$ cat src/rtl/keyed_frame_fsm.sv
`default_nettype none
// =============================================================================
// keyed_frame_fsm : key-scheduled framed-packet receiver (sync/len/payload/chk)
// Revision 1.0
// =============================================================================
module keyed_frame_fsm #(
  parameter int                          DATA_W    = 8,
  parameter int                          KEY_W     = 7,
  parameter int                          NUM_KEYS  = 2,
  parameter int                          SLOT_LEN  = 2,
  parameter logic [NUM_KEYS*KEY_W-1:0]   KEY_VEC   = {7'd18, 7'd95},
  parameter logic [NUM_KEYS*3-1:0]       DECOY_VEC = {3'd4, 3'd5},
  parameter int                          LOCK_MODE = 0,
  parameter logic [DATA_W-1:0]           SYNC_PAT  = 8'hA5
) (
  input  logic              clk,
  input  logic              rst,
  input  logic [KEY_W-1:0]  keyinput,
  input  logic [DATA_W-1:0] din,
  input  logic              din_valid,
  output logic [2:0]        state_out,
  output logic              pay_valid,
  output logic [DATA_W-1:0] pay_data,
  output logic              frame_ok,
  output logic              frame_err
);

  localparam logic [2:0] ST_IDLE = 3'd0;
  localparam logic [2:0] ST_LEN  = 3'd1;
  localparam logic [2:0] ST_PAY  = 3'd2;
  localparam logic [2:0] ST_CHK  = 3'd3;
  localparam logic [2:0] ST_DONE = 3'd4;
  localparam logic [2:0] ST_ERR  = 3'd5;

  localparam int SUB_W  = (SLOT_LEN > 1) ? $clog2(SLOT_LEN) : 1;
  localparam int SLOT_W = (NUM_KEYS > 1) ? $clog2(NUM_KEYS) : 1;
  localparam bit HOLD_ON_MISMATCH = (LOCK_MODE != 0);

  // The schedule counter is kept as (slot, cycle-within-slot) so no divider is needed.
  logic [SUB_W-1:0]  sub_q, sub_d;
  logic [SLOT_W-1:0] slot_q, slot_d;
  logic [2:0]        state_q, state_d;
  logic [DATA_W-1:0] len_q, len_d;
  logic [DATA_W-1:0] sum_q, sum_d;
  logic              pay_valid_q, pay_valid_d;
  logic [DATA_W-1:0] pay_data_q, pay_data_d;

  logic [KEY_W-1:0]  slot_key;
  logic [2:0]        slot_decoy;
  logic              key_ok;

  always_comb begin
    sub_d  = sub_q + SUB_W'(1);
    slot_d = slot_q;
    if (sub_q == SUB_W'(SLOT_LEN - 1)) begin
      sub_d  = '0;
      slot_d = (slot_q == SLOT_W'(NUM_KEYS - 1)) ? '0 : slot_q + SLOT_W'(1);
    end
  end

  always_comb begin
    slot_key   = KEY_VEC[KEY_W-1:0];
    slot_decoy = DECOY_VEC[2:0];
    for (int i = 0; i < NUM_KEYS; i++) begin
      if (slot_q == SLOT_W'(i)) begin
        slot_key   = KEY_VEC[i*KEY_W +: KEY_W];
        slot_decoy = DECOY_VEC[i*3 +: 3];
      end
    end
  end

  assign key_ok = (keyinput == slot_key);

  always_comb begin
    state_d     = state_q;
    len_d       = len_q;
    sum_d       = sum_q;
    pay_valid_d = 1'b0;
    pay_data_d  = pay_data_q;
    if (!key_ok) begin
      if (!HOLD_ON_MISMATCH) state_d = slot_decoy;
    end else begin
      case (state_q)
        ST_IDLE: begin
          if (din_valid && (din == SYNC_PAT)) state_d = ST_LEN;
        end
        ST_LEN: begin
          if (din_valid) begin
            len_d   = din;
            sum_d   = '0;
            state_d = (din == '0) ? ST_ERR : ST_PAY;
          end
        end
        ST_PAY: begin
          if (din_valid) begin
            sum_d       = sum_q + din;
            len_d       = len_q - DATA_W'(1);
            pay_valid_d = 1'b1;
            pay_data_d  = din;
            // A stale zero length (decoy entry) also ends the payload on this beat.
            if (len_q <= DATA_W'(1)) state_d = ST_CHK;
          end
        end
        ST_CHK: begin
          if (din_valid) state_d = (din == sum_q) ? ST_DONE : ST_ERR;
        end
        default: state_d = ST_IDLE;
      endcase
    end
  end

  always_ff @(posedge clk) begin
    if (!rst) begin
      sub_q       <= '0;
      slot_q      <= '0;
      state_q     <= ST_IDLE;
      len_q       <= '0;
      sum_q       <= '0;
      pay_valid_q <= 1'b0;
      pay_data_q  <= '0;
    end else begin
      sub_q       <= sub_d;
      slot_q      <= slot_d;
      state_q     <= state_d;
      len_q       <= len_d;
      sum_q       <= sum_d;
      pay_valid_q <= pay_valid_d;
      pay_data_q  <= pay_data_d;
    end
  end

  assign state_out = state_q;
  assign pay_valid = pay_valid_q;
  assign pay_data  = pay_data_q;
  assign frame_ok  = (state_q == ST_DONE);
  assign frame_err = (state_q == ST_ERR);

endmodule
`default_nettype wire

$ cat config.mk
export PLATFORM = asap7
export DESIGN_NAME = keyed_frame_fsm
export DESIGN_NICKNAME = d
export VERILOG_FILES = /design/src/rtl/keyed_frame_fsm.sv
export SDC_FILE = /design/constraint.sdc
export NUM_CORES = 1
export LEC_CHECK = 0
export BUFFER_PORTS_ARGS = -buffer_cell BUFx2_ASAP7_75t_R
export CAP_MARGIN = 40
export CORE_UTILIZATION = 58
export CORNER = WC
export CTS_CLUSTER_SIZE = 16
export DETAILED_ROUTE_END_ITERATION = 8
export PLACE_DENSITY = 0.91
export SLEW_MARGIN = 10
export SYNTH_ARGS = -nofsm -noshare
export SYNTH_HDL_FRONTEND = slang
export SYNTH_SLANG_ARGS = --single-unit
export TNS_END_PERCENT = 20
$ cat constraint.sdc
# times in ps, capacitances in fF
create_clock -name clk -period 550 [get_ports clk]
set_input_delay 27.5 -clock clk [delete_from_list [all_inputs] [get_ports clk]]
set_output_delay 27.5 -clock clk [all_outputs]
set_load 0.5 [all_outputs]
$ cat asap7_excerpts/config.mk
# Excerpt of asap7/config.mk
# The design's config.mk overrides what is set with ?=.
export DONT_USE_CELLS          = *x1p*_ASAP7* *xp*_ASAP7*
export DONT_USE_CELLS          += SDF* ICG*
export PLACE_DENSITY ?= 0.60
export MIN_ROUTING_LAYER       ?= M2
export MIN_CLK_ROUTING_LAYER   ?= M4
export MAX_ROUTING_LAYER       ?= M7
$ cat asap7_excerpts/tech.lef
# Excerpt of asap7/lef/asap7_tech_1x_201209.lef
LAYER M2
  TYPE ROUTING ;
  DIRECTION HORIZONTAL ;
  WIDTH 0.018 ;
  PITCH 0.045 0.036 ;
END M2
LAYER M3
  TYPE ROUTING ;
  DIRECTION VERTICAL ;
  PITCH 0.036 ;
  WIDTH 0.018 ;
END M3
LAYER M4
  TYPE ROUTING ;
  DIRECTION HORIZONTAL ;
  PITCH 0.048 ;
  WIDTH 0.024 ;
END M4
LAYER M5
  TYPE ROUTING ;
  DIRECTION VERTICAL ;
  PITCH 0.048 ;
  WIDTH 0.024 ;
END M5
LAYER M6
  TYPE ROUTING ;
  DIRECTION HORIZONTAL ;
  PITCH 0.064 ;
  WIDTH 0.032 ;
END M6
LAYER M7
  TYPE ROUTING ;
  DIRECTION VERTICAL ;
  PITCH 0.064 ;
  WIDTH 0.032 ;
  TYPE ROUTING ;
  DIRECTION VERTICAL ;
END M7
# Excerpt of asap7/lef/asap7sc7p5t_28_R_1x_220121a.lef
SITE asap7sc7p5t
  CLASS CORE ;
  SIZE 0.054 BY 0.270 ;
END asap7sc7p5t
$ cat asap7_excerpts/setRC.tcl
# Excerpt of asap7/setRC.tcl
# Resistance in kohm and capacitance in fF, per um of wire. Final timing uses extracted values instead.
set_layer_rc -layer M2 -resistance 4.62311E-02 -capacitance 1.84542E-01
set_layer_rc -layer M3 -resistance 3.63251E-02 -capacitance 1.53955E-01
set_layer_rc -layer M4 -resistance 2.03083E-02 -capacitance 1.89434E-01
set_layer_rc -layer M5 -resistance 1.93005E-02 -capacitance 1.71593E-01
set_layer_rc -layer M6 -resistance 1.18619E-02 -capacitance 1.76146E-01
set_layer_rc -layer M7 -resistance 1.25311E-02 -capacitance 1.47030E-01
set_wire_rc -signal -resistance 3.23151E-02 -capacitance 1.73323E-01
set_wire_rc -clock -resistance 5.13971E-02 -capacitance 1.44549E-01
$ cat asap7_excerpts/cells.lib
/* Parts of the Liberty data used for synthesis and timing (excerpt, values as in the source).
   Cells: for some kinds of gate, the type with the most total area after synthesis of run 1. Some
   cells of the worst setup path after layout of run 1 are included. Some of that path's arcs have
   their delay table, with only the index points near the path's slews and loads. Where several
   tables fit an arc's edges, the slowest sets its delay; tables that set no delay on this path are
   left out. All files have the units and conditions of the first. Other cells, attributes and
   tables are omitted. */
/* asap7/lib/NLDM/asap7sc7p5t_AO_RVT_SS_nldm_211120.lib.gz */
library (asap7sc7p5t_AO_RVT_SS_nldm_211120) {
  delay_model : table_lookup;
  capacitive_load_unit (1,ff);
  leakage_power_unit : "1pW";
  time_unit : "1ps";
  voltage_unit : "1V";
  nom_temperature : 100;
  nom_voltage : 0.63;
  operating_conditions (PVT_0P63V_100C) {
    process : 1;
    temperature : 100;
    voltage : 0.63;
  }
  lu_table_template (delay_template_7x7_x1) {
    variable_1 : input_net_transition;
    variable_2 : total_output_net_capacitance;
  }
  cell (AO221x1_ASAP7_75t_R) {
    area : 0.1458;
    pin (Y) {
      direction : output;
      function : "(A1 * A2) + (B1 * B2) + (C)";
      max_capacitance : 46.08;
      timing () {
        related_pin : "B2";
        timing_sense : positive_unate;
        timing_type : combinational;
        when : "(A1 * !A2 * B1 * !C)";
        cell_fall (delay_template_7x7_x1) {
          index_1 ("10, 20, 40");
          index_2 ("0.72, 1.44");
          values ( \
            "43.2921, 48.7795", \
            "45.54, 51.0851", \
            "51.1972, 56.6679" \
          );
        }
      }
    }
    pin (A1) {
      direction : input;
      capacitance : 0.437155;
    }
    pin (A2) {
      direction : input;
      capacitance : 0.404668;
    }
    pin (B1) {
      direction : input;
      capacitance : 0.483656;
    }
    pin (B2) {
      direction : input;
      capacitance : 0.451061;
    }
    pin (C) {
      direction : input;
      capacitance : 0.447895;
    }
  }
}
/* asap7/lib/NLDM/asap7sc7p5t_INVBUF_RVT_SS_nldm_220122.lib.gz */
library (asap7sc7p5t_INVBUF_RVT_SS_nldm_211120) {
  lu_table_template (delay_template_7x7_x1) {
    variable_1 : input_net_transition;
    variable_2 : total_output_net_capacitance;
  }
  cell (INVx1_ASAP7_75t_R) {
    area : 0.04374;
    pin (Y) {
      direction : output;
      function : "!A";
      max_capacitance : 46.08;
      timing () {
        related_pin : "A";
        timing_sense : negative_unate;
        timing_type : combinational;
        cell_fall (delay_template_7x7_x1) {
          index_1 ("20, 40, 80");
          index_2 ("0.72, 1.44, 2.88, 5.76");
          values ( \
            "13.3213, 17.2632, 24.2587, 38.2193", \
            "17.9629, 23.5335, 31.9242, 45.8725", \
            "24.2246, 32.2549, 44.0278, 61.344" \
          );
        }
      }
    }
    pin (A) {
      direction : input;
      capacitance : 0.578766;
    }
  }
}
/* asap7/lib/NLDM/asap7sc7p5t_OA_RVT_SS_nldm_211120.lib.gz */
library (asap7sc7p5t_OA_RVT_SS_nldm_211120) {
  lu_table_template (delay_template_7x7_x1) {
    variable_1 : input_net_transition;
    variable_2 : total_output_net_capacitance;
  }
  cell (OA31x2_ASAP7_75t_R) {
    area : 0.2187;
    pin (Y) {
      direction : output;
      function : "(A1 * B1) + (A2 * B1) + (A3 * B1)";
      max_capacitance : 92.16;
      timing () {
        related_pin : "A1";
        timing_sense : positive_unate;
        timing_type : combinational;
        cell_rise (delay_template_7x7_x1) {
          index_1 ("20, 40");
          index_2 ("1.44, 2.88, 5.76");
          values ( \
            "44.0823, 50.4466, 61.1703", \
            "51.0581, 57.365, 68.0816" \
          );
        }
      }
    }
    pin (A1) {
      direction : input;
      capacitance : 0.82115;
    }
    pin (A2) {
      direction : input;
      capacitance : 0.825409;
    }
    pin (A3) {
      direction : input;
      capacitance : 1.00409;
    }
    pin (B1) {
      direction : input;
      capacitance : 0.466158;
    }
  }
}
/* asap7/lib/NLDM/asap7sc7p5t_SEQ_RVT_SS_nldm_220123.lib */
library (asap7sc7p5t_SEQ_RVT_SS_nldm_220123) {
  cell (DFFHQNx1_ASAP7_75t_R) {
    area : 0.2916;
    leakage_power () {
      value : 3148.24;
    }
    pin (QN) {
      direction : output;
      function : "IQN";
      max_capacitance : 46.08;
    }
    pin (CLK) {
      direction : input;
      capacitance : 0.446638;
    }
    pin (D) {
      direction : input;
      capacitance : 0.524726;
    }
    ff (IQN,IQNN) {
      clocked_on : "CLK";
      next_state : "!D";
    }
  }
}
/* asap7/lib/NLDM/asap7sc7p5t_SIMPLE_RVT_SS_nldm_211120.lib.gz */
library (asap7sc7p5t_SIMPLE_RVT_SS_nldm_211120) {
  lu_table_template (delay_template_7x7_x1) {
    variable_1 : input_net_transition;
    variable_2 : total_output_net_capacitance;
  }
  cell (AND3x1_ASAP7_75t_R) {
    area : 0.08748;
    leakage_power () {
      value : 1507.8;
    }
    pin (Y) {
      direction : output;
      function : "(A * B * C)";
      max_capacitance : 46.08;
      timing () {
        related_pin : "C";
        timing_sense : positive_unate;
        timing_type : combinational;
        cell_rise (delay_template_7x7_x1) {
          index_1 ("10, 20, 40");
          index_2 ("0.72, 1.44");
          values ( \
            "35.3801, 41.2775", \
            "37.4584, 43.3285", \
            "41.2338, 47.1267" \
          );
        }
      }
    }
    pin (A) {
      direction : input;
      capacitance : 0.548668;
    }
    pin (B) {
      direction : input;
      capacitance : 0.511133;
    }
    pin (C) {
      direction : input;
      capacitance : 0.510343;
    }
  }
  cell (FAx1_ASAP7_75t_R) {
    area : 0.20412;
    pin (CON) {
      direction : output;
      function : "(!A * !B) + (!A * !CI) + (!B * !CI)";
      max_capacitance : 46.08;
      timing () {
        related_pin : "CI";
        timing_sense : negative_unate;
        timing_type : combinational;
        when : "(!A * B)";
        cell_rise (delay_template_7x7_x1) {
          index_1 ("10, 20");
          index_2 ("1.44, 2.88");
          values ( \
            "38.8267, 57.3897", \
            "41.5366, 60.1928" \
          );
        }
      }
    }
    pin (SN) {
      direction : output;
      function : "(A * B * !CI) + (A * !B * CI) + (!A * B * CI) + (!A * !B * !CI)";
      max_capacitance : 46.08;
    }
    pin (A) {
      direction : input;
      capacitance : 1.68142;
    }
    pin (B) {
      direction : input;
      capacitance : 1.83977;
    }
    pin (CI) {
      direction : input;
      capacitance : 1.3961;
    }
  }
  cell (NAND2x1_ASAP7_75t_R) {
    area : 0.08748;
    leakage_power () {
      value : 1019.9;
    }
    pin (Y) {
      direction : output;
      function : "(!A) + (!B)";
      max_capacitance : 46.08;
    }
    pin (A) {
      direction : input;
      capacitance : 0.924899;
    }
    pin (B) {
      direction : input;
      capacitance : 0.924444;
    }
  }
  cell (XNOR2x2_ASAP7_75t_R) {
    area : 0.16038;
    leakage_power () {
      value : 3279.96;
    }
    pin (Y) {
      direction : output;
      function : "(A * B) + (!A * !B)";
      max_capacitance : 92.16;
      timing () {
        related_pin : "B";
        timing_sense : negative_unate;
        timing_type : combinational;
        when : "!A";
        cell_rise (delay_template_7x7_x1) {
          index_1 ("20, 40, 80");
          index_2 ("1.44, 2.88");
          values ( \
            "46.7809, 52.0103", \
            "52.4053, 57.6436", \
            "60.2124, 65.4359" \
          );
        }
      }
    }
    pin (A) {
      direction : input;
      capacitance : 0.902191;
    }
    pin (B) {
      direction : input;
      capacitance : 0.858791;
    }
  }
}
---- Yosys cells after proc, flatten, opt, wreduce, memory -nomap -nowiden ----
Index checks and enable logic that the tools add are counted.
operators by class
  mux-type cells .......................... 19
  bitwise operators ....................... 1
  reduce and logical (&&, ||, !) cells .... 9
  magnitude comparators ................... 1
  equality and inequality tests ........... 15
  add/subtract/negate cells ............... 4
operators by type and width
  cell                                                                               count
  8-bit two-way mux                                                                  4
  8-bit case mux with 2 select lines                                                 2
  3-bit two-way mux                                                                  7
  3-bit != test (second input constant)                                              5
  3-bit case mux with 4 select lines                                                 1
  8-bit adder                                                                        1
  8-bit equality test                                                                1
  8-bit equality test (second input constant)                                        1
  8-bit by 1-bit less-or-equal comparator with 1-bit output (second input constant)  1
  8-bit logical NOT                                                                  1
  8-bit by 1-bit subtractor with 8-bit output (second input constant)                1
  7-bit equality test                                                                1
  7-bit two-way mux                                                                  1
  3-bit by 2-bit equality test with 1-bit output (second input constant)             2
  3-bit equality test (second input constant)                                        2
  3-bit AND reduction                                                                2
  5-bit AND reduction                                                                1
  1-bit two-way mux                                                                  4
  2-bit != test (second input constant)                                              2
  4-bit AND reduction                                                                1
  3-bit by 1-bit equality test with 1-bit output (second input constant)             1
  3-bit logical NOT                                                                  1
  1-bit adder (second input constant)                                                2
  2-bit nonzero test                                                                 1
  other kinds (3)                                                                    3
storage, ports and cells
  logic and storage cells ................. 56
  flip-flop bits (word level) ............. 30
  input port bits ......................... 18
  output and inout bits ................... 14

---- Logic depth before layout (Yosys ltp) ----
Gate-level depths: netlist of run 1.
  depth in word-level cells ............... 5
  depth in mapped cells ................... 10
  mapped depth without buffers ............ 10

---- Least setup slack after synthesis of run 1 ----
No wires, ideal clock.
  path kind ............................... reg-to-reg
  from .................................... register sum_q[0]
  to ...................................... register sum_q[6]
  buffers on the path ..................... 0
  clock period less this slack ............ 519.7 ps
  setup slack ............................. 30.3 ps
  library setup time ...................... 28.8 ps
  data required time ...................... 521.2 ps
  data arrival time ....................... 490.9 ps
  stages on the path, launching flop included .. 11
  cell sequence ........................... DFFHQNx1 -> INVx1 -> AND2x2 -> FAx1 -> INVx1 -> MAJx2 -> AO221x1 -> OA211x2 -> XNOR2x2 -> AND3x1 -> OA31x2
on the way
  word-level cells in the longest chain between the ends .. 3
RTL lines
  item                                RTL line  source
  from (decl)                         44        logic [DATA_W-1:0] sum_q, sum_d;
  from (signal assigned)              126       sum_q <= sum_d;
  8-bit adder                         96        sum_d = sum_q + din;
  8-bit two-way mux                   95        if (din_valid) begin
  8-bit case mux with 2 select lines  83        case (state_q)
No other way between the ends. The select of a mux whose other input is x is not followed.
A chain may end at the register's enable or synchronous reset.

---- Worst setup path in the final report of run 1 ----
Same ends and word-level chain as after synthesis.

---- The excerpt's cells in the synthesized netlist of run 1 ----
cells by type
  cell type         count  total area (sq um)
  DFFHQNx1          30     8.748
  NAND2x1           19     1.662
  XNOR2x2           10     1.604
  AND3x1            18     1.575
  INVx1             27     1.181
  AO221x1           4      0.583
  OA31x2            1      0.219
  FAx1              1      0.204
  other types (32)  149    15.674
  total             259    31.449

---- Worst setup path after layout of run 1, arc by arc ----
Extracted parasitics: loads include the wires, and delays are computed at the effective capacitance, not at the whole load.
launch
  path kind ............................... reg-to-reg
  launch clock arrival .................... 73.4 ps
arcs
  cell type  pins     edges       wire delay to the input (ps)  input slew (ps)  fanout  load capacitance (fF)  arc delay (ps)  arrival at the output (ps)
  DFFHQNx1   CLK->QN  rise->rise  0.0                           40.7             2       1.18                   86.2            159.6
  INVx1      A->Y     rise->fall  0.1                           34.6             2       1.72                   23.3            183.0
  AND2x2     A->Y     fall->fall  0.2                           25.7             1       1.56                   37.4            220.5
  FAx1       CI->CON  fall->rise  0.1                           16.1             2       1.63                   42.9            263.6
  INVx1      A->Y     rise->fall  0.1                           78.3             1       0.94                   26.4            290.0
  MAJx2      C->Y     fall->fall  0.0                           27.7             2       1.65                   48.4            338.4
  AO221x1    B2->Y    fall->fall  0.1                           21.1             1       0.52                   44.3            382.9
  OA211x2    C->Y     fall->fall  0.0                           16.9             1       0.98                   57.2            440.1
  XNOR2x2    B->Y     fall->rise  0.1                           21.7             2       2.10                   49.6            489.8
  AND3x1     C->Y     rise->rise  0.1                           24.8             1       0.85                   39.4            529.3
  OA31x2     A1->Y    rise->rise  0.0                           23.4             1       0.57                   41.4            570.8
at the end point
  data arrival time ....................... 570.8 ps
  data required time ...................... 604.2 ps
  setup slack ............................. 33.3 ps

==> impl_results.md, run 1 <==
* Rows at 26
* Post-CTS sizing at 0
* Final setup viols at 0
* Total gr overflow at 0
* First-pass GRT wire length at 963 microns
* Core area at 51.2 sq um
* Worst VDD drop at 0.674 mV
* Max Slew Vio Count at 0
* Setup crit end kind: flop
* Unrepaired setup endpoints after global routing: no
* Worst setup margin at 33.3 ps
* Critical Path Source Type: flop
* Setup CP Type: flop to flop
* Seq cells post-synth at 30
* Cell family with most CP delay: compound AO/OA/AOI/OAI gates
* Initial Utilization at 0.615
* Largest stage delay on the critical path at 86 ps
* Period Utilization, post-route at 0.939
* Post-synthesis sequential area ratio at 0.278
* Leak at 440 nW
* Die X at 9.36 microns
* H-tree Lvls at 2
* Number of global-route vias before repair at 2233
* Outcome: complete, no violations
* Detail Placement HPWL at 442 microns
* Setup tns final at 0 ps
* Synthesized instance count at 259
* MaxCap Viol Count at 0
* DP Worst Slack at 38.1 ps
* Synth Cell Area at 31.4 sq um
* Vias at 2357
* Total Routing Usage GR at 0.0848
* Dpl cells at 324
* Final ANT Viol Nets at 0
* I/O Pins at 32
* Final Hold Fails at 0
* Ys Warns at 1
* Finished Layout Cells at 330
* WL per Instance at 1.77 microns
* Initial DRC count at 82
* Cell area power density at 2710 mW/mm^2
* Clk buf depth at 2
* # nets final at 298
* CTS root buffer: BUFx2
* Avg Vias per Cell at 7.14
* CP max FO at 2
* Minimum clock period at 517 ps
* Crit-path cells: INVx1, AND2x2, FAx1, INVx1, MAJx2, AO221x1, OA211x2, XNOR2x2, AND3x1, OA31x2
* Worst skew pair latency at 74 ps
* Mapped Avg Cell Area at 0.121 sq um
* Post-CTS Setup Inserts at 0
* DRC Markers at 0
* Hold crit path type: primary input to flop
* Share of cells above drive strength 1 at 0.392
* TritonCTS buffer count at 5
* Routed wire length at 583 microns
* Hold_ws at 25.3 ps
* Number of antenna diodes at 0
* Distinct cells, synth at 40
* TritonCTS clock tree: done
* Relative slew margins at 0.430
* Largest net degree at the start of global routing at 27
* P&R area growth vs syn at 8.11%
* Worst Skew at 5.90 ps
* Slew @ Worst Pin at 182 ps
* Data required, critical path at 604 ps
* IO Port Bufs at 31
* Post-CTS Hold Buffers at 0
* Buffers and inverters on the worst path at 2
* Gpl congestion at 0.551
* WP data arrival at 571 ps
* Max Clock Freq at 1940 MHz
* Sink Count at 30
* Initial DRT Pass Iterations at 4
* Syn_nets at 278
* Slowest cell on the critical path: DFFHQNx1
* CP most frequent cell: INVx1
* Die height at 9.36 microns
* Die area at 87.7 sq um
* Clock transition at the registers of the reported paths at 42 ps
Yosys cell counts:
cell type,count,area (sq um)
BUFx2,17,1.24
AOI21x1,7,0.816
BUFx6f,2,0.292
AND3x1,18,1.57
OA21x2,12,1.22
XNOR2x1,3,0.525
OR5x1,4,0.467
AND5x1,1,0.117
XNOR2x2,10,1.60
BUFx3,5,0.437
DFFHQNx1,30,8.75
XOR2x2,2,0.321
INVx3,1,0.0729
OA211x2,13,1.52
AO22x1,3,0.394
INVx2,5,0.292
AND2x2,11,0.962
OR3x1,3,0.262
NOR3x1,1,0.160
INVx4,1,0.0875
MAJx2,4,0.525
AOI22x1,3,0.437
AND3x2,1,0.102
OR2x2,3,0.262
AO32x1,3,0.350
AND4x1,8,0.816
INVx1,27,1.18
AO21x1,14,1.22
OR4x1,5,0.510
NAND2x1,19,1.66
OAI21x1,2,0.233
OAI22x1,4,0.583
AO21x2,1,0.102
OA31x2,1,0.219
BUFx12f,1,0.262
AOI211x1,2,0.350
AO221x1,4,0.583
NOR2x1,6,0.525
AOI221x1,1,0.204
FAx1,1,0.204
worst min-delay path, stage by stage:
cell,delay [ps]
BUFx2,36
AND3x1,28
OA21x2,34
state kept, by name, indices dropped and copies added, names as in the netlist:
register	flops
len_q	8
pay_data	8
sum_q	8
state_out	3
pay_valid	1
slot_q	1
sub_q	1
layout by cell type (no fill, tap or decap), types with 2 or more instances in the layout:
cell type and n:
AO32x1 3, AO22x1 3, XNOR2x1 3, BUFx2 42, NAND2x1 19, XNOR2x2 10
AO221x1 4, INVx2 5, OAI22x1 4, OR5x1 4, AND3x1 18, OR2x2 3
AND4x1 8, AO21x1 14, OAI21x1 2, AOI211x1 2, XOR2x2 2, OA21x2 12
AOI22x1 3, OA211x2 13, DFFHQNx1 30, MAJx2 4, NOR2x1 6, OR3x1 3
OR4x1 5, INVx1 27, AOI21x1 7, AND2x2 11
logic make-up (layout without fill, tap and decap cells):
logic type                 count (synthesis)  after routing  synth area share
and+or+nand+nor                           80             80             0.236
AOI/OAI and AO/OA                         70             70             0.262
buffers and inverters                     59             78             0.123
DFF                                       30             30             0.278
xor gates and xnor gates                  15             15            0.0779
adders and majority gates                  5              5            0.0232
cell type report:
type,count,area (sq um)
sequential,30,8.75
tap,52,1.52
timing repair buffer,38,2.78
fill,284,17.2
clock buffer,6,0.481
inverter,34,1.63
multi-input combinational,170,18.8
path summary, 6_finish.rpt:
path            start        to  slack, ps  depth (start not counted)
min reg2reg     sub_q     sub_q         99                          1
min            din[0]  len_q[0]         25                          3
max          sum_q[0]  sum_q[6]         33                         10
max reg2reg  sum_q[0]  sum_q[6]         33                         10
power by group:
part	total, mW	internal (mW)	switching (mW)	leakage, nW
logic	0.0138	0.00653	0.00694	356
registers	0.0521	0.0511	0.000987	77.0
clock network	0.0260	0.00983	0.0162	6.60
per-stage QoR:
| step | instance area, sq um | power (mW) | util |
|---|---|---|---|
| global placement | 33.5 | 0.0678 | 0.655 |
| CTS | 34.0 | 0.0924 | 0.664 |
| finish | 34.0 | 0.0920 | 0.664 |
| global route | 34.0 | 0.0947 | 0.664 |
| floorplan | 31.4 | 0.0650 | - |
| detailed placement | 33.5 | 0.0680 | 0.655 |
per-layer routing:
metal / global-route usage / vias to the layer above / wire length [microns]
M4: 0.0272 / 25 / 54
M6: 0 / 0 / 0
M5: 0.0338 / 0 / 26
M2: 0.178 / 1242 / 217
M7: 0 / - / 0
M3: 0.173 / 160 / 285
M1: - / 930 / -
Power figures use the tool's default switching activity.
==> run 2: changes to the inputs <==
- CORE_UTILIZATION: 58 -> 60
- PLACE_DENSITY: 0.91 -> 0.94
- clock period: 550 -> 660 ps (I/O delays scaled with it)
==> impl_results.md, run 2 (synthesis gave the netlist of run 1 again) <==
* Outcome: complete, no violations (unchanged)
* Hold crit path type: primary input to flop (unchanged)
* H-tree Lvls at 2 (unchanged)
* DRC Markers at 0 (unchanged)
* Setup tns final at 0 ps (unchanged)
* Avg Vias per Cell at 7.11 (was 7.14)
* M4 WL at 50 microns (was 54 microns)
* Commonest cells after routing, fill and taps aside: BUFx2 (42), DFFHQNx1 (30), INVx1 (27) (unchanged)
* Final Hold Fails at 0 (unchanged)
* TritonCTS clock tree: done (unchanged)
* Die area at 85.4 sq um (was 87.7 sq um)
* Vias at 2333 (was 2357)
* Worst VDD drop at 0.587 mV (was 0.674 mV)
* Max Clock Freq at 1820 MHz (was 1940 MHz)
* Worst setup margin at 112 ps (was 33.3 ps)
* Initial Utilization at 0.624 (was 0.615)
* Setup crit end kind: flop (unchanged)
* M3 routed WL at 281 microns (was 285 microns)
* TritonCTS buffer count at 5 (unchanged)
* Final setup viols at 0 (unchanged)
* Hold_ws at 27.0 ps (was 25.3 ps)
* Slew @ Worst Pin at 201 ps (was 182 ps)
* Post-CTS Setup Inserts at 0 (unchanged)
* Total gr overflow at 0 (unchanged)
* Minimum clock period at 548 ps (was 517 ps)
* Die X at 9.24 microns (was 9.36 microns)
* Rows at 26 (unchanged)
* IO Port Bufs at 31 (unchanged)
* Initial DRC count at 55 (was 82)
* Worst Skew at 7.82 ps (was 5.90 ps)
* Total Routing Usage GR at 0.0836 (was 0.0848)
* Setup CP Type: flop to flop (unchanged)
* WL per Instance at 1.73 microns (was 1.77 microns)
* Period Utilization, post-route at 0.830 (was 0.939)
* FF-to-FF setup slack at 112 ps (was 33 ps)
* Share of cells above drive strength 1 at 0.388 (was 0.392)
* Final ANT Viol Nets at 0 (unchanged)
* Gpl congestion at 0.523 (was 0.551)
* Slowest cell on the critical path: DFFHQNx1 (unchanged)
* Unrepaired setup endpoints after global routing: no (unchanged)
* Initial DRT Pass Iterations at 2 (was 4)
* Worst Reg-to-Reg Cells at 10 (unchanged)
* Clk buf depth at 2 (unchanged)
* Cell area power density at 2270 mW/mm^2 (was 2710 mW/mm^2)
* # nets final at 295 (was 298)
* Post-CTS Hold Buffers at 0 (unchanged)
* Routed wire length at 566 microns (was 583 microns)
* Largest stage delay on the critical path at 104 ps (was 86 ps)
* CTS root buffer: BUFx2 (unchanged)
* Commonest non-fill, non-tap cell in the layout: BUFx2 (unchanged)
* DP Worst Slack at 116 ps (was 38.1 ps)
* Number of global-route vias before repair at 2176 (was 2233)
* MaxCap Viol Count at 0 (unchanged)
* Hold path depth at 4 (was 3)
* Max Slew Vio Count at 0 (unchanged)
* Crit-path cells: INVx1, AND2x2, FAx1, INVx1, MAJx2, AO221x1, OA211x2, XNOR2x2, AND3x1, OA31x2 (unchanged)
* Data required, critical path at 714 ps (was 604 ps)
* P&R area growth vs syn at 7.46% (was 8.11%)
* Sink Count at 30 (unchanged)
* First-pass GRT wire length at 935 microns (was 963 microns)
* WP data arrival at 602 ps (was 571 ps)
* CP most frequent cell: INVx1 (unchanged)
* Largest net degree at the start of global routing at 28 (was 27)
* Relative slew margins at 0.371 (was 0.430)
* Worst skew pair latency at 76 ps (was 74 ps)
* Final core utilization at 0.670 (was 0.664)
* Clock transition at the registers of the reported paths at 44 ps (was 42 ps)
* Wl on M2 at 211 microns (was 217 microns)
* Post-CTS sizing at 0 (unchanged)
* I/O Pins at 32 (unchanged)
* Die height at 9.24 microns (was 9.36 microns)
* Core area at 50.4 sq um (was 51.2 sq um)
* Critical Path Source Type: flop (unchanged)
* Leak at 435 nW (was 440 nW)
* Detail Placement HPWL at 421 microns (was 442 microns)
* Number of antenna diodes at 0 (unchanged)
* CP max FO at 4 (was 2)
[run 2: changes by cell type in the layout (fill, tap and decap cells not counted), sizes merged]
cell	change
BUF	-2
[run 2: layout make-up]
| cell class | count | area [sq um] |
|---|---|---|
| fillers | 268 | 16.6 |
| clock buffers | 7 | 0.510 |
| multi-input cells | 170 | 18.8 |
| flip-flops and latches | 30 | 8.75 |
| inverters | 34 | 1.63 |
| well taps | 52 | 1.52 |
| repair buffers | 35 | 2.55 |
[run 2: worst max-delay path: cells and delay by family, from the launching register on]
| kind | cells | cell delay, ps |
|---|---|---|
| buffers and inverters | 2 | 57 |
| AO/OA/AOI/OAI | 3 | 144 |
| flip-flops | 1 | 104 |
| adder cells (fa/ha/maj) | 2 | 93 |
| XOR/XNOR | 1 | 48 |
| AND/OR/NAND/NOR | 2 | 79 |
[run 2: final timing paths]
kind,from,endpoint
worst max-delay path,sum_q[0],sum_q[6]
worst min-delay path,din[7],len_q[7]
worst min register to register,sub_q,sub_q
worst max register to register,sum_q[0],sum_q[6]
[run 2: report_power, final]
| part | total, mW | internal [mW] | switching (mW) |
|---|---|---|---|
| clock network | 0.0219 | 0.00831 | 0.0136 |
| registers | 0.0435 | 0.0426 | 0.000850 |
| logic | 0.0114 | 0.00538 | 0.00568 |
[run 2: per-layer routing]
metal | share of wire | vias up | track usage
M3 | 0.50 | 138 | 0.167
M2 | 0.37 | 1245 | 0.181
M5 | 0.041 | 0 | 0.0323
M7 | 0 | - | 0
M4 | 0.088 | 26 | 0.0247
M6 | 0 | 0 | 0
M1 | - | 924 | -
[run 2: stage by stage]
step,std cells,area [sq um],power [mW]
6_report,328,33.8,0.0768
5_1_grt,328,33.8,0.0785
4_1_cts,328,33.8,0.0768
3_5_place_dp,321,33.3,0.0566
3_3_place_gp,321,33.3,0.0565
2_1_floorplan,259,31.4,0.0543
==> run 3: changes to the inputs <==
- CORE_UTILIZATION: 60 -> 53
- PLACE_DENSITY: 0.94 -> 0.88
- clock period: 660 -> 500 ps (I/O delays scaled with it)
==> impl_results.md, run 3 (synthesis gave the netlist of run 1 again) <==
* M3 track demand over resource at 0.160 (was 0.167)
* M3 routed WL at 299 microns (was 281 microns)
* CP most frequent cell: INVx1 (unchanged)
* M4 WL at 50 microns (unchanged)
* Clock group share of total power at 0.276 (was 0.286)
* Internal Power at 0.0747 mW (was 0.0562 mW)
* Routed wire length at 585 microns (was 566 microns)
* Wl on M2 at 218 microns (was 211 microns)
* Combinational group share of total power at 0.161 (was 0.148)
* Post-CTS sizing at 0 (unchanged)
* Setup CP Type: flop to flop (unchanged)
* Hold path depth at 2 (was 4)
* First-pass GRT wire length at 958 microns (was 935 microns)
* P_sw at 0.0260 mW (was 0.0201 mW)
* TritonCTS buffer count at 5 (unchanged)
* Crit-path cells: INVx1, AND2x2, FAx1, INVx1, MAJx2, AO221x1, OA211x2, XNOR2x2, AND3x1, OA31x2 (unchanged)
* Hold Path Origin: rst (was din[7])
* Unrepaired setup endpoints after global routing: yes (was no)
* CP Launch Point: sum_q[0] (unchanged)
* Number of antenna diodes at 0 (unchanged)
* Slew @ Worst Pin at 124 ps (was 201 ps)
* Final core utilization at 0.609 (was 0.670)
* GRT busiest layer: M2 (unchanged)
* Commonest cells after routing, fill and taps aside: BUFx2 (56), DFFHQNx1 (30), INVx1 (27) (was BUFx2 (42), DFFHQNx1 (30), INVx1 (27))
* Share of cells above drive strength 1 at 0.423 (was 0.388)
* Total gr overflow at 0 (unchanged)
* Buffers and inverters on the worst path at 2 (unchanged)
* FF-to-FF setup slack at 4 ps (was 112 ps)
* Min-Delay Endpoint: sum_q[4] (was len_q[7])
* Finished Layout Cells at 349 (was 328)
* Max Clock Freq at 2020 MHz (was 1820 MHz)
* TritonCTS clock tree: done (unchanged)
* I/O Pins at 32 (unchanged)
* Reg2reg start: sum_q[0] (unchanged)
* Commonest non-fill, non-tap cell in the layout: BUFx2 (unchanged)
* Period Utilization, post-route at 0.991 (was 0.830)
* Cell area power density at 2870 mW/mm^2 (was 2270 mW/mm^2)
* Max Slew Vio Count at 0 (unchanged)
* Die height at 9.70 microns (was 9.24 microns)
* Largest net degree at the start of global routing at 17 (was 28)
* Core area at 58.0 sq um (was 50.4 sq um)
* Leak at 469 nW (was 435 nW)
* Worst setup margin at 4.49 ps (was 112 ps)
* Setup crit end kind: flop (unchanged)
* DP Worst Slack at 0.978 ps (was 116 ps)
* Dpl cells at 339 (was 321)
* Worst skew pair latency at 73 ps (was 76 ps)
* Clk buf depth at 2 (unchanged)
* Avg Vias per Cell at 6.89 (was 7.11)
* WP data arrival at 549 ps (was 602 ps)
* Vias at 2406 (was 2333)
* R2R Path End: sum_q[6] (unchanged)
* Gpl congestion at 0.532 (was 0.523)
* Slowest cell on the critical path: DFFHQNx1 (unchanged)
* Final Hold Fails at 0 (unchanged)
* Post-CTS Hold Buffers at 0 (unchanged)
* IO Port Bufs at 31 (unchanged)
* Minimum clock period at 496 ps (was 548 ps)
* MaxCap Viol Count at 0 (unchanged)
* Die X at 9.70 microns (was 9.24 microns)
* CTS root buffer: BUFx2 (unchanged)
* CP Depth at 10 (unchanged)
* Worst VDD drop at 0.847 mV (was 0.587 mV)
* Total Power at 0.101 mW (was 0.0768 mW)
* Data required, critical path at 553 ps (was 714 ps)
* Initial DRT Pass Iterations at 3 (was 2)
* Sink Count at 30 (unchanged)
* Largest stage delay on the critical path at 85 ps (was 104 ps)
* M4 usage at 0.0253 (was 0.0247)
* Clock transition at the registers of the reported paths at 40 ps (was 44 ps)
* DRC Markers at 0 (unchanged)
* Worst Skew at 5.94 ps (was 7.82 ps)
* Rows at 28 (was 26)
* Initial Utilization at 0.543 (was 0.624)
* DP Area at 34.5 sq um (was 33.3 sq um)
* Worst Reg-to-Reg Cells at 10 (unchanged)
* Critical Path Source Type: flop (unchanged)
* Number of global-route vias before repair at 2219 (was 2176)
* H-tree Lvls at 2 (unchanged)
* Part of the power in registers at 0.562 (was 0.566)
* GR Util M2 at 0.163 (was 0.181)
* Setup tns final at 0 ps (unchanged)
* Fin area at 35.3 sq um (was 33.8 sq um)
* Final setup viols at 0 (unchanged)
* Sw frac at 0.257 (was 0.262)
* Initial DRC count at 59 (was 55)
* Hold crit path type: primary input to flop (unchanged)
* # nets final at 313 (was 295)
* Total Routing Usage GR at 0.0768 (was 0.0836)
* Cell family with most CP delay: compound AO/OA/AOI/OAI gates (unchanged)
* Die area at 94.1 sq um (was 85.4 sq um)
* Hold_ws at 3.48 ps (was 27.0 ps)
* P&R area growth vs syn at 12.2% (was 7.46%)
* Detail Placement HPWL at 451 microns (was 421 microns)
* Relative slew margins at 0.611 (was 0.371)
* Outcome: complete, no violations (unchanged)
* CP max FO at 2 (was 4)
* Final ANT Viol Nets at 0 (unchanged)
* WL per Instance at 1.68 microns (was 1.73 microns)
==> run 3: cell count changes in the layout (fill, tap and decap cells not counted) <==
cell    before  now
BUFx2       42   56
BUFx4f       0    1
BUFx6f       0    1
BUFx3        0    1
==> run 3: final cells by class <==
class / instances / area [sq um]
inverters: 34 / 1.63
repair buffers: 53 / 3.95
fillers: 307 / 22.7
well taps: 56 / 1.63
clock buffers: 6 / 0.481
flip-flops and latches: 30 / 8.75
multi-input cells: 170 / 18.8
==> run 3: worst max-delay path by stage <==
stage	slack, ps	to
2_1_floorplan	-20	sum_q[6]
3_3_place_gp	9	sum_q[6]
3_5_place_dp	1	sum_q[6]
4_1_cts	-2	sum_q[6]
5_1_grt	-12	sum_q[6]
6_report	4	sum_q[6]
==> run 3: worst register-to-register path, stage by stage, from the launching register on <==
cell and delay [ps]:
DFFHQNx1 85, INVx1 21, AND2x2 36, FAx1 39
INVx1 25, MAJx2 47, AO221x1 42, OA211x2 54
XNOR2x2 48, AND3x1 40, OA31x2 40
==> run 3: layer usage <==
layer  vias up  part of all wire
M1         957                 -
M2        1288              0.37
M3         138              0.51
M4          23             0.085
M5           0             0.027
M6           0                 0
M7           -                 0
==> run 3: power groups by stage <==
stage | Combinational, mW | Clock, mW | Sequential [mW]
finish | 0.0163 | 0.0280 | 0.0569
CTS | 0.0163 | 0.0284 | 0.0569
global route | 0.0171 | 0.0299 | 0.0569
global placement | 0.0160 | 0 | 0.0592
floorplan | 0.0123 | 0 | 0.0592
detailed placement | 0.0163 | 0 | 0.0592
==> run 3: repair_timing <==
item,in CTS,in global routing
pin swaps,5,4
hold endpoints to repair,0,1
endpoints found under the setup margin,1,1
setup buffers,3,1
